--- config.mk ---
export PLATFORM = asap7
export DESIGN_NAME = aurora_ctrl_sequencer
export DESIGN_NICKNAME = d
export VERILOG_FILES = /design/src/rtl/aurora_ctrl_sequencer.sv
export SDC_FILE = /design/constraint.sdc
export NUM_CORES = 1
export LEC_CHECK = 0
export BUFFER_PORTS_ARGS = -buffer_cell BUFx4_ASAP7_75t_R
export CAP_MARGIN = 20
export CORE_MARGIN = 1
export CORE_UTILIZATION = 25
export CORNER = BC
export CTS_CLUSTER_DIAMETER = 50
export DETAILED_ROUTE_END_ITERATION = 6
export SYNTH_ARGS = -nofsm -noshare
export SYNTH_HDL_FRONTEND = slang
export SYNTH_SLANG_ARGS = --single-unit
--- constraint.sdc ---
# times in ps, capacitances in fF
create_clock -name clk -period 540 [get_ports clk]
set_input_delay 0 -clock clk [delete_from_list [all_inputs] [get_ports clk]]
set_output_delay 0 -clock clk [all_outputs]
set_load 10 [all_outputs]
--- src/rtl/aurora_ctrl_sequencer.sv ---
// Turns the asynchronous VIO control word into synchronized, debounced controls
// and runs the GT-reset / Aurora-reset / wait-for-channel-up bring-up sequence.
module aurora_ctrl_sequencer #(
    parameter int STABLE_CYCLES  = 16,
    parameter int GT_RST_CYCLES  = 64,
    parameter int AUR_RST_CYCLES = 128,
    parameter int UP_TIMEOUT     = 1048576,
    parameter int CNT_W          = 24
) (
    input  logic       clk,
    input  logic       rst_n,
    input  logic [7:0] aurora_ctrl,
    input  logic       channel_up,
    output logic       gt_reset,
    output logic       aurora_reset,
    output logic       power_down,
    output logic [2:0] loopback,
    output logic       test_start,
    output logic       err_clr,
    output logic       seq_busy,
    output logic       timeout_err,
    output logic [7:0] ctrl_filt
);

    typedef enum logic [1:0] {
        IDLE    = 2'd0,
        GT_RST  = 2'd1,
        AUR_RST = 2'd2,
        WAIT_UP = 2'd3
    } state_t;

    localparam logic [7:0]       STB_LAST = 8'(STABLE_CYCLES - 1);
    localparam logic [CNT_W-1:0] GT_LAST  = CNT_W'(GT_RST_CYCLES - 1);
    localparam logic [CNT_W-1:0] AUR_LAST = CNT_W'(AUR_RST_CYCLES - 1);
    localparam logic [CNT_W-1:0] UP_LAST  = CNT_W'(UP_TIMEOUT - 1);

    logic [7:0]       sync1_q, sync2_q;
    logic [7:0]       cand_q, cand_d;
    logic [7:0]       stab_cnt_q, stab_cnt_d;
    logic [7:0]       ctrl_filt_q, ctrl_filt_d;
    logic [2:0]       filt_hist_q;   // previous ctrl_filt bits {6,5,0}
    logic             rst_req_q, test_start_q, err_clr_q;
    logic             power_down_q;
    logic [2:0]       loopback_q;
    state_t           state_q, state_d;
    logic [CNT_W-1:0] seq_cnt_q, seq_cnt_d;
    logic             timeout_q, timeout_d;

    // Debounce: the candidate must be seen unchanged for STABLE_CYCLES samples.
    always_comb begin
        cand_d      = cand_q;
        stab_cnt_d  = stab_cnt_q;
        ctrl_filt_d = ctrl_filt_q;
        if (sync2_q != cand_q) begin
            cand_d     = sync2_q;
            stab_cnt_d = 8'd0;
        end else if (stab_cnt_q == STB_LAST) begin
            if (cand_q != ctrl_filt_q) ctrl_filt_d = cand_q;
        end else begin
            stab_cnt_d = stab_cnt_q + 8'd1;
        end
    end

    always_comb begin
        state_d      = state_q;
        seq_cnt_d    = seq_cnt_q;
        timeout_d    = timeout_q;
        gt_reset     = 1'b0;
        aurora_reset = 1'b0;
        seq_busy     = 1'b1;
        case (state_q)
            IDLE: begin
                seq_busy  = 1'b0;
                seq_cnt_d = '0;
                if (rst_req_q) begin
                    timeout_d = 1'b0;
                    state_d   = GT_RST;
                end
            end
            GT_RST: begin
                gt_reset     = 1'b1;
                aurora_reset = 1'b1;
                if (seq_cnt_q == GT_LAST) begin
                    seq_cnt_d = '0;
                    state_d   = AUR_RST;
                end else begin
                    seq_cnt_d = seq_cnt_q + CNT_W'(1);
                end
            end
            AUR_RST: begin
                aurora_reset = 1'b1;
                if (seq_cnt_q == AUR_LAST) begin
                    seq_cnt_d = '0;
                    state_d   = WAIT_UP;
                end else begin
                    seq_cnt_d = seq_cnt_q + CNT_W'(1);
                end
            end
            WAIT_UP: begin
                // channel_up takes priority over a coincident timeout
                if (channel_up) begin
                    seq_cnt_d = '0;
                    state_d   = IDLE;
                end else if (seq_cnt_q == UP_LAST) begin
                    seq_cnt_d = '0;
                    timeout_d = 1'b1;
                    state_d   = IDLE;
                end else begin
                    seq_cnt_d = seq_cnt_q + CNT_W'(1);
                end
            end
            default: state_d = IDLE;
        endcase
    end

    always_ff @(posedge clk) begin
        if (!rst_n) begin
            sync1_q      <= '0;
            sync2_q      <= '0;
            cand_q       <= '0;
            stab_cnt_q   <= '0;
            ctrl_filt_q  <= '0;
            filt_hist_q  <= '0;
            rst_req_q    <= 1'b0;
            test_start_q <= 1'b0;
            err_clr_q    <= 1'b0;
            power_down_q <= 1'b0;
            loopback_q   <= '0;
            state_q      <= GT_RST;
            seq_cnt_q    <= '0;
            timeout_q    <= 1'b0;
        end else begin
            sync1_q      <= aurora_ctrl;
            sync2_q      <= sync1_q;
            cand_q       <= cand_d;
            stab_cnt_q   <= stab_cnt_d;
            ctrl_filt_q  <= ctrl_filt_d;
            filt_hist_q  <= {ctrl_filt_q[6], ctrl_filt_q[5], ctrl_filt_q[0]};
            rst_req_q    <= ctrl_filt_q[0] & ~filt_hist_q[0];
            test_start_q <= ctrl_filt_q[5] & ~filt_hist_q[1];
            err_clr_q    <= ctrl_filt_q[6] & ~filt_hist_q[2];
            power_down_q <= ctrl_filt_q[1];
            loopback_q   <= ctrl_filt_q[4:2];
            state_q      <= state_d;
            seq_cnt_q    <= seq_cnt_d;
            timeout_q    <= timeout_d;
        end
    end

    assign power_down  = power_down_q;
    assign loopback    = loopback_q;
    assign test_start  = test_start_q;
    assign err_clr     = err_clr_q;
    assign timeout_err = timeout_q;
    assign ctrl_filt   = ctrl_filt_q;

endmodule

==> results_dict.tcl, run 1 <==
set metrics [dict create \
    cp_data_required_time_ps 585 \
    fin_area_um2 53.2 \
    power.density_mw_per_mm2 9000 \
    rr_worst_depth 6 \
    hold_viol 0 \
    p_sw_uw 143 \
    netlist_area_um2 44.6 \
    crit_chain "OR5x2 -> NOR2x2 -> AND4x1 -> NOR2x1 -> OA211x2 -> OA211x2" \
    p_comb_share_pct 22.7 \
    fin_setup_tns_ps 0 \
    fin_skew_ps 3.00 \
    fp.dieArea_um2 236 \
    die_w_um 15.4 \
    area_growth_pct 19.3 \
    finish.utilization_pct 30.3 \
    cp_num_buf_inv 0 \
    avgSynthCellArea_um2 0.148 \
    worst_pin_slew_ps 131 \
    synth.top_cells.by_area "DFFHQNx1, XOR2x2, AND3x1" \
    synth.most_common_cell "DFFHQNx1" \
    initial_utilization_pct 25.4 \
    h-tree-depth 3 \
    path_delay_family "simple AND/OR/NAND/NOR gates" \
    critPathCaptureType "flop" \
    dpl_cell_area_um2 49.7 \
    worst_slack_ps 286 \
    synth_nets 313 \
    cts_buffers 9 \
    synth.cells.most_frequent "DFFHQNx1, INVx1, AND3x1" \
    rsz0062_at_grt "no" \
    clock_latency_ps 47 \
    period_needed_ps 254 \
    leakagePower_nw 33.3 \
    first_global_vias 2486 \
    firstDrtPassIters 2 \
    drc 0 \
    via_per_inst 5.55 \
    hold_path_class "input pin to flop" \
    numPortBuffers 28 \
    cts_root_buf "BUFx4" \
    cts.path.max_buffers 2 \
    netlist.area_leader.share_pct 50.3 \
    setup_viol 0 \
    dpl.hpwl_um 468 \
    routedWlPerCell_um 1.42 \
    startpoint_type "flop" \
    max_clock_freq_mhz 3930 \
    wl_um 659 \
    timing.slew.headroom_pct 58.9 \
    num_vias 2575 \
    ys_async_sr_fraction_pct 0 \
    crit_path_max_incr_delay_ps 50 \
    final.period_utilization_pct 47.1 \
    track_usage_pct 3.67 \
    p_int_uw 337 \
    antennaDiodeCount 0 \
    cp_slowest_cell "OA211x2" \
    ys_ff_latch 77 \
    first_iter_violations 39 \
    timing.critical_path.fanout_max 24 \
    grt_pass1_wl_um 1100 \
    drv_slew 0 \
    whs_ps 4.75 \
    netSwitchingFraction_pct 29.7 \
    clkSlewWorstSetupHoldPaths_ps 16 \
    synth_cell_types 26 \
    drive_above_1_share_pct 40.7 \
    cts_tree "done" \
    run_status "finished, final reports clean" \
    die_h_um 15.4 \
    layout.nets 373 \
    synth_ff_type "DFFHQNx1" \
    grt_max_degree 33 \
    yosys.area.top_type "DFFHQNx1" \
    gp_congestion 0.515 \
    place_ws_ps 283 \
    syn_inst 302 \
    gr-total-overflow 0 \
    cts_sinks 77 \
    worst_ep_arrival_time_ps 299 \
    top_level_ports 29 \
    ys_seq_area_share_pct 50.3 \
    power_frac_seq_pct 49.7 \
    coreArea_um2 176 \
    ant_nets 0 \
    critPathMostFrequentCell "OA211x2" \
    ir_drop_v 0.00145 \
    crit_cells 6 \
    yosys_warnings 1 \
    drv_cap 0 \
    worst-setup-path-type "flop to flop" \
    num_rows 49 \
    whs_path_depth 5 \
    clkPwrFrac_pct 27.7 \
]
## cells by family (layout without fill, tap and decap cells)
logic type,after synthesis,in the layout,synth area share [%]
and+or+nand+nor,129,129,27.7
xor gates and xnor gates,28,28,10.1
buffers and inverters,40,104,4.74
AOI/OAI and AO/OA,28,28,7.22
DFF,77,77,50.3
## power groups by stage
stage,logic (mW),clock network [mW],registers [mW]
after global placement,0.104,0,0.245
after global routing,0.114,0.141,0.238
after floorplan,0.0932,0,0.245
after CTS,0.110,0.135,0.238
final,0.109,0.133,0.238
after detailed placement,0.105,0,0.246
## routing by layer
layer	GRT usage (%)	up-vias	wire (um)	part of all wire (%)
M3	6.59	84	308	47
M5	1.63	0	19	2.9
M1	-	1108	-	-
M6	0	0	0	0
M2	8.42	1359	290	44
M4	1.41	24	40	6.1
M7	0	-	0	0
## timing repair
action                                  in CTS  in global routing
endpoints found under the hold margin       19                  1
hold buffers                                27                  1
endpoints found under the setup margin       0                  0
resized for setup                            0                  0
setup buffers                                0                  0
## path summary, 6_finish.rpt
kind	endpoint	slack, ps	from
max	seq_cnt_q[19]	286	seq_cnt_q[0]
min	sync1_q[2]	5	aurora_ctrl[2]
max reg2reg	seq_cnt_q[19]	286	seq_cnt_q[0]
min reg2reg	rst_req_q	30	filt_hist_q[0]
## worst register-to-register path: stages (launching register included)
cell and delay (ps):
DFFHQNx1 49, OR5x2 47, NOR2x2 16, AND4x1 28
NOR2x1 13, OA211x2 50, OA211x2 49
## stage by stage
step                      power (mW)  std cells
after floorplan                0.338        302
after global placement         0.350        421
after detailed placement       0.351        421
after CTS                      0.483        463
after global routing           0.493        464
final                          0.479        464
## layout make-up
| type | count | area [um2] |
|---|---|---|
| Inverter | 33 | 1.44 |
| Sequential cell | 77 | 22.5 |
| Clock inverter | 1 | 0.0729 |
| Multi-Input combinational cell | 185 | 20.1 |
| Clock buffer | 14 | 1.44 |
| Fill cell | 782 | 123 |
| Tap cell | 98 | 2.86 |
| Timing Repair Buffer | 56 | 4.90 |
## state kept, by name, indices dropped and copies added, names as in the netlist
| name | cells |
|---|---|
| cand_q | 8 |
| ctrl_filt | 8 |
| err_clr | 1 |
| filt_hist_q | 3 |
| loopback | 3 |
| power_down | 1 |
| rst_req_q | 1 |
| seq_cnt_q | 24 |
| stab_cnt_q | 8 |
| state_q | 2 |
| sync1_q | 8 |
| sync2_q | 8 |
| test_start | 1 |
| timeout_err | 1 |
## cells in the final DEF (no fill, tap or decap), types with 3 or more instances in the layout
cell type	count
DFFHQNx1	77
BUFx4	37
INVx1	33
BUFx2	32
AND3x1	23
AND2x2	21
NAND2x1	20
NOR2x1	18
XOR2x2	18
OR3x1	17
OA211x2	13
OAI21x1	11
XNOR2x2	10
AND4x1	8
AND2x4	7
OR4x1	5
OA21x2	3
OR2x2	3
No activity file was read; power rests on OpenSTA's default activity.
==> inputs of run 2 (changes only) <==
==> constraint.sdc (replaced) <==
# times in ps, capacitances in fF
create_clock -name clk -period 255 [get_ports clk]
set_input_delay 0 -clock clk [delete_from_list [all_inputs] [get_ports clk]]
set_output_delay 0 -clock clk [all_outputs]
set_load 10 [all_outputs]
==> run 2 against run 1 <==
Critical endpoint unchanged. Sequential power increased by 110%. Clock power increased by 140%. Count of clock-buffer cells in the layout decreased by 1. Via count increased by 1.7%. Utilization increased by 0.46 points. Combinational power increased by 130%. Largest cell class unchanged. Clock skew decreased by 0.19 ps.
==> results_dict.tcl, run 2 (same netlist as run 1, synthesis figures left out) <==
set metrics [dict create \
    run_status "finished, final reports clean" \
    wl_um 664 \
    gr-total-overflow 0 \
    fin_skew_ps 2.80 \
    setup_viol 0 \
    routedWlPerCell_um 1.41 \
    startpoint_type "flop" \
    via_per_inst 5.57 \
    cp_data_required_time_ps 300 \
    drv_cap 0 \
    finalPower_mw 1.07 \
    top_register "seq_cnt_q" \
    cts.path.max_buffers 2 \
    r2r_start "seq_cnt_q[1]" \
    grt_use_m3_pct 7.05 \
    dp.cells 427 \
    whs_ps 3.70 \
    worst_slack_ps 21.0 \
    top_usage_layer "M2" \
    cts_hold_buffers 28 \
    ir_drop_v 0.00426 \
    fill_cells 789 \
    track_usage_pct 3.74 \
    final_cells 470 \
    numPortBuffers 28 \
    fin_setup_tns_ps 0 \
    final_cell_mix "DFFHQNx1, BUFx4, INVx1" \
    die_w_um 15.4 \
    top_level_ports 29 \
    timing.critical_path.fanout_max 11 \
    cts_buffers 9 \
    num_rows 49 \
    clock_latency_ps 47 \
    period_needed_ps 234 \
    firstDrtPassIters 2 \
    critPathCaptureType "flop" \
    dpl_cell_area_um2 50.2 \
    cts_sinks 77 \
    first_iter_violations 86 \
    rsz0062_at_grt "no" \
    cts_tree "done" \
    h-tree-depth 3 \
    worst_pin_slew_ps 71.3 \
    dpl.hpwl_um 481 \
    hold_viol 0 \
    grt_max_degree 31 \
    fin_area_um2 54.0 \
    coreArea_um2 176 \
    timing.slew.headroom_pct 77.7 \
    drv_slew 0 \
    leakagePower_nw 34.2 \
    initial_utilization_pct 25.4 \
    r2r_end "seq_cnt_q[19]" \
    ctsResizeCount 0 \
    largest_reg_flops 24 \
    die_h_um 15.4 \
    finish.utilization_pct 30.7 \
    grt_use_m2_pct 7.85 \
    antennaDiodeCount 0 \
    fp.dieArea_um2 236 \
    power.density_mw_per_mm2 19800 \
    final.period_utilization_pct 91.8 \
    cts_setup_buffers 0 \
    ant_nets 0 \
    grt_pass1_wl_um 1110 \
    gp_congestion 0.527 \
    min_from "aurora_ctrl[7]" \
    hold_path_class "input pin to flop" \
    drc 0 \
    rr_worst_depth 7 \
    worst_ep_arrival_time_ps 279 \
    whs_path_depth 5 \
    place_ws_ps 18.8 \
    num_vias 2618 \
    clkSlewWorstSetupHoldPaths_ps 18 \
    drive_above_1_share_pct 41.7 \
    layout.nets 379 \
    r2r_setup_slack_ps 21 \
    worst-setup-path-type "flop to flop" \
    whs_endpoint "sync1_q[7]" \
    first_global_vias 2591 \
    max_clock_freq_mhz 4270 \
    cts_root_buf "BUFx4" \
    final_common_cell "DFFHQNx1" \
    grt_use_m4_pct 1.24 \
    area_growth_pct 21.1 \
]
-- run 2: worst max-delay path by stage --
| stage | startpoint | endpoint | slack, ps | cells after the start |
|---|---|---|---|---|
| after floorplan | seq_cnt_q[0] | seq_cnt_q[0] | 41 | 7 |
| after global placement | seq_cnt_q[3] | seq_cnt_q[19] | 24 | 7 |
| after detailed placement | seq_cnt_q[1] | seq_cnt_q[19] | 19 | 7 |
| after CTS | seq_cnt_q[1] | seq_cnt_q[19] | 22 | 7 |
| after global routing | seq_cnt_q[1] | seq_cnt_q[19] | 15 | 7 |
| final | seq_cnt_q[1] | seq_cnt_q[19] | 21 | 7 |
-- run 2: power by group --
group / switching, mW / internal [mW]
clock network: 0.159 / 0.161
registers: 0.0201 / 0.480
logic: 0.136 / 0.112
-- run 2: worst max-delay path, cell delays in order, from the launching register on --
cell and delay (ps):
DFFHQNx1 48, OR5x2 48, NOR2x2 15, AND4x1 29, NOR2x1 13, OA211x2 25, BUFx3 20, OA211x2 31
-- run 2: layout make-up --
| class | instances | area [um2] | share of cell area, % |
|---|---|---|---|
| repair buffers | 62 | 5.42 | 10.0 |
| clock inverters | 2 | 0.175 | 0.324 |
| multi-input cells | 185 | 20.1 | 37.1 |
| inverters | 33 | 1.44 | 2.67 |
| clock buffers | 13 | 1.62 | 3.00 |
| well taps | 98 | 2.86 | 5.29 |
| flip-flops and latches | 77 | 22.5 | 41.6 |
-- run 2: layer usage --
metal / wire length [um] / vias to the layer above
M7: 0 / -
M6: 0 / 0
M5: 30 / 0
M4: 32 / 27
M3: 315 / 69
M2: 286 / 1402
M1: - / 1120
==> inputs of run 3 (changes only) <==
--- a/config.mk
+++ b/config.mk
@@ -12,6 +12,7 @@
 export CORNER = BC
 export CTS_CLUSTER_DIAMETER = 50
 export DETAILED_ROUTE_END_ITERATION = 6
+export GPL_ROUTABILITY_DRIVEN = 0
 export SYNTH_ARGS = -nofsm -noshare
 export SYNTH_HDL_FRONTEND = slang
 export SYNTH_SLANG_ARGS = --single-unit
==> constraint.sdc (replaced) <==
# times in ps, capacitances in fF
create_clock -name clk -period 240 [get_ports clk]
set_input_delay 0 -clock clk [delete_from_list [all_inputs] [get_ports clk]]
set_output_delay 0 -clock clk [all_outputs]
set_load 10 [all_outputs]
==> run 3 against run 2 <==
Combinational power is 8.1% higher. Design area is 1.1% higher. Sequential share of layout area is 0.44 points lower. Total power is 8.2% higher. Routed wire length is 1.7% lower. Sequential cell count stayed put. Utilization is 0.33 points higher. First-iteration DRC count is 70% lower. Critical path type unchanged. Critical endpoint is now seq_cnt_q[8]. Largest power group unchanged.
==> results_dict.tcl, run 3 (same netlist as run 1, synthesis figures left out) <==
set metrics [dict create \
    run_status "finished, final reports clean" \
    critPathCaptureType "flop" \
    r2r_start "seq_cnt_q[2]" \
    fp.dieArea_um2 236 \
    fill_cells 789 \
    cts_tree "done" \
    worst-setup-path-type "flop to flop" \
    coreArea_um2 176 \
    clkSlewWorstSetupHoldPaths_ps 19 \
    ant_nets 0 \
    worst_pin_slew_ps 70.3 \
    die_h_um 15.4 \
    h-tree-depth 3 \
    hold_viol 0 \
    num_vias 2610 \
    setup_viol 0 \
    finish.utilization_pct 31.1 \
    startpoint_type "flop" \
    layout.nets 384 \
    gr-total-overflow 0 \
    rr_worst_depth 7 \
    drv_slew 0 \
    numPortBuffers 28 \
    clock_latency_ps 47 \
    cts_setup_buffers 0 \
    fin_skew_ps 3.31 \
    cp_data_required_time_ps 286 \
    via_per_inst 5.48 \
    final_cells 476 \
    dpl.hpwl_um 475 \
    ir_drop_v 0.00399 \
    leakagePower_nw 35.0 \
    top_level_ports 29 \
    firstDrtPassIters 3 \
    antennaDiodeCount 0 \
    die_w_um 15.4 \
    whs_path_depth 5 \
    routedWlPerCell_um 1.37 \
    period_needed_ps 227 \
    drc 0 \
    r2r_end "seq_cnt_q[8]" \
    timing.critical_path.fanout_max 16 \
    largest_reg_flops 24 \
    fin_setup_tns_ps 0 \
    drive_above_1_share_pct 42.6 \
    final.period_utilization_pct 94.5 \
    area_growth_pct 22.4 \
    cts_sinks 77 \
    final_cell_mix "DFFHQNx1, BUFx4, INVx1" \
    drv_cap 0 \
    rsz0062_at_grt "no" \
    dp.cells 431 \
    whs_endpoint "sync1_q[1]" \
    final_common_cell "DFFHQNx1" \
    num_rows 49 \
    r2r_setup_slack_ps 13 \
    timing.slew.headroom_pct 78.0 \
    cts.path.max_buffers 2 \
    track_usage_pct 3.69 \
    worst_ep_arrival_time_ps 273 \
    first_iter_violations 26 \
    grt_max_degree 31 \
    cts_root_buf "BUFx4" \
    hold_path_class "input pin to flop" \
    first_global_vias 2464 \
    top_register "seq_cnt_q" \
    initial_utilization_pct 25.4 \
    min_from "aurora_ctrl[1]" \
    wl_um 653 \
    grt_pass1_wl_um 1090 \
    power.density_mw_per_mm2 21100 \
    cts_buffers 9 \
    max_clock_freq_mhz 4410 \
]
## run 3: metal layers
metal	routed length, um	part of all wire (%)	vias up	track usage, %
M3	300	46	79	6.72
M7	0	0	-	0
M6	0	0	0	0
M4	34	5.2	22	1.28
M2	289	44	1378	8.14
M5	29	4.4	0	2.04
M1	-	-	1131	-
## run 3: how the worst max path moves through the flow
stage | endpoint | slack, ps | depth (start not counted) | startpoint
6_report | seq_cnt_q[8] | 13 | 7 | seq_cnt_q[2]
5_1_grt | seq_cnt_q[10] | 7 | 7 | seq_cnt_q[2]
4_1_cts | seq_cnt_q[10] | 15 | 7 | seq_cnt_q[2]
3_5_place_dp | seq_cnt_q[0] | 15 | 7 | seq_cnt_q[2]
3_3_place_gp | seq_cnt_q[0] | 18 | 7 | seq_cnt_q[2]
2_1_floorplan | seq_cnt_q[0] | 26 | 7 | seq_cnt_q[0]
## run 3: layout make-up
cell class,instances,area [um2],share of cell area (%)
Sequential cell,77,22.5,41.1
Multi-Input combinational cell,185,20.1,36.7
Timing Repair Buffer,67,5.85,10.7
Tap cell,98,2.86,5.23
Clock buffer,13,1.66,3.04
Inverter,33,1.44,2.64
Clock inverter,3,0.292,0.534
## run 3: stage by stage
step                setup WS, ps  hold WS [ps]  cell area (um2)  power [mW]
global route                7.44       0.00600             54.6        1.19
finish                      13.2          3.29             54.6        1.15
floorplan                   26.0          2.15             44.6       0.760
global placement            18.1          19.6             50.5       0.806
CTS                         15.2          1.79             54.5        1.16
detailed placement          14.6          19.7             50.5       0.808
## run 3: worst max-delay path: stages (launching register included)
cell and delay, ps:
DFFHQNx1 45, OR5x2 48, NOR2x2 15, AND4x1 28, NOR2x1 13, OA211x2 26
BUFx3 25, AND2x4 20
## run 3: power breakdown
part / total (mW) / internal (mW) / switching [mW] / leakage (nW)
combinational: 0.267 / 0.122 / 0.146 / 20.8
clock: 0.358 / 0.179 / 0.179 / 1.59
sequential: 0.529 / 0.510 / 0.0192 / 12.6
total: 1.15 / 0.811 / 0.344 / 35.0
## run 3: repair_timing
item	4_1_cts	5_1_grt
endpoints found under the hold margin	20	1
resized for setup	0	0
hold buffers	28	1
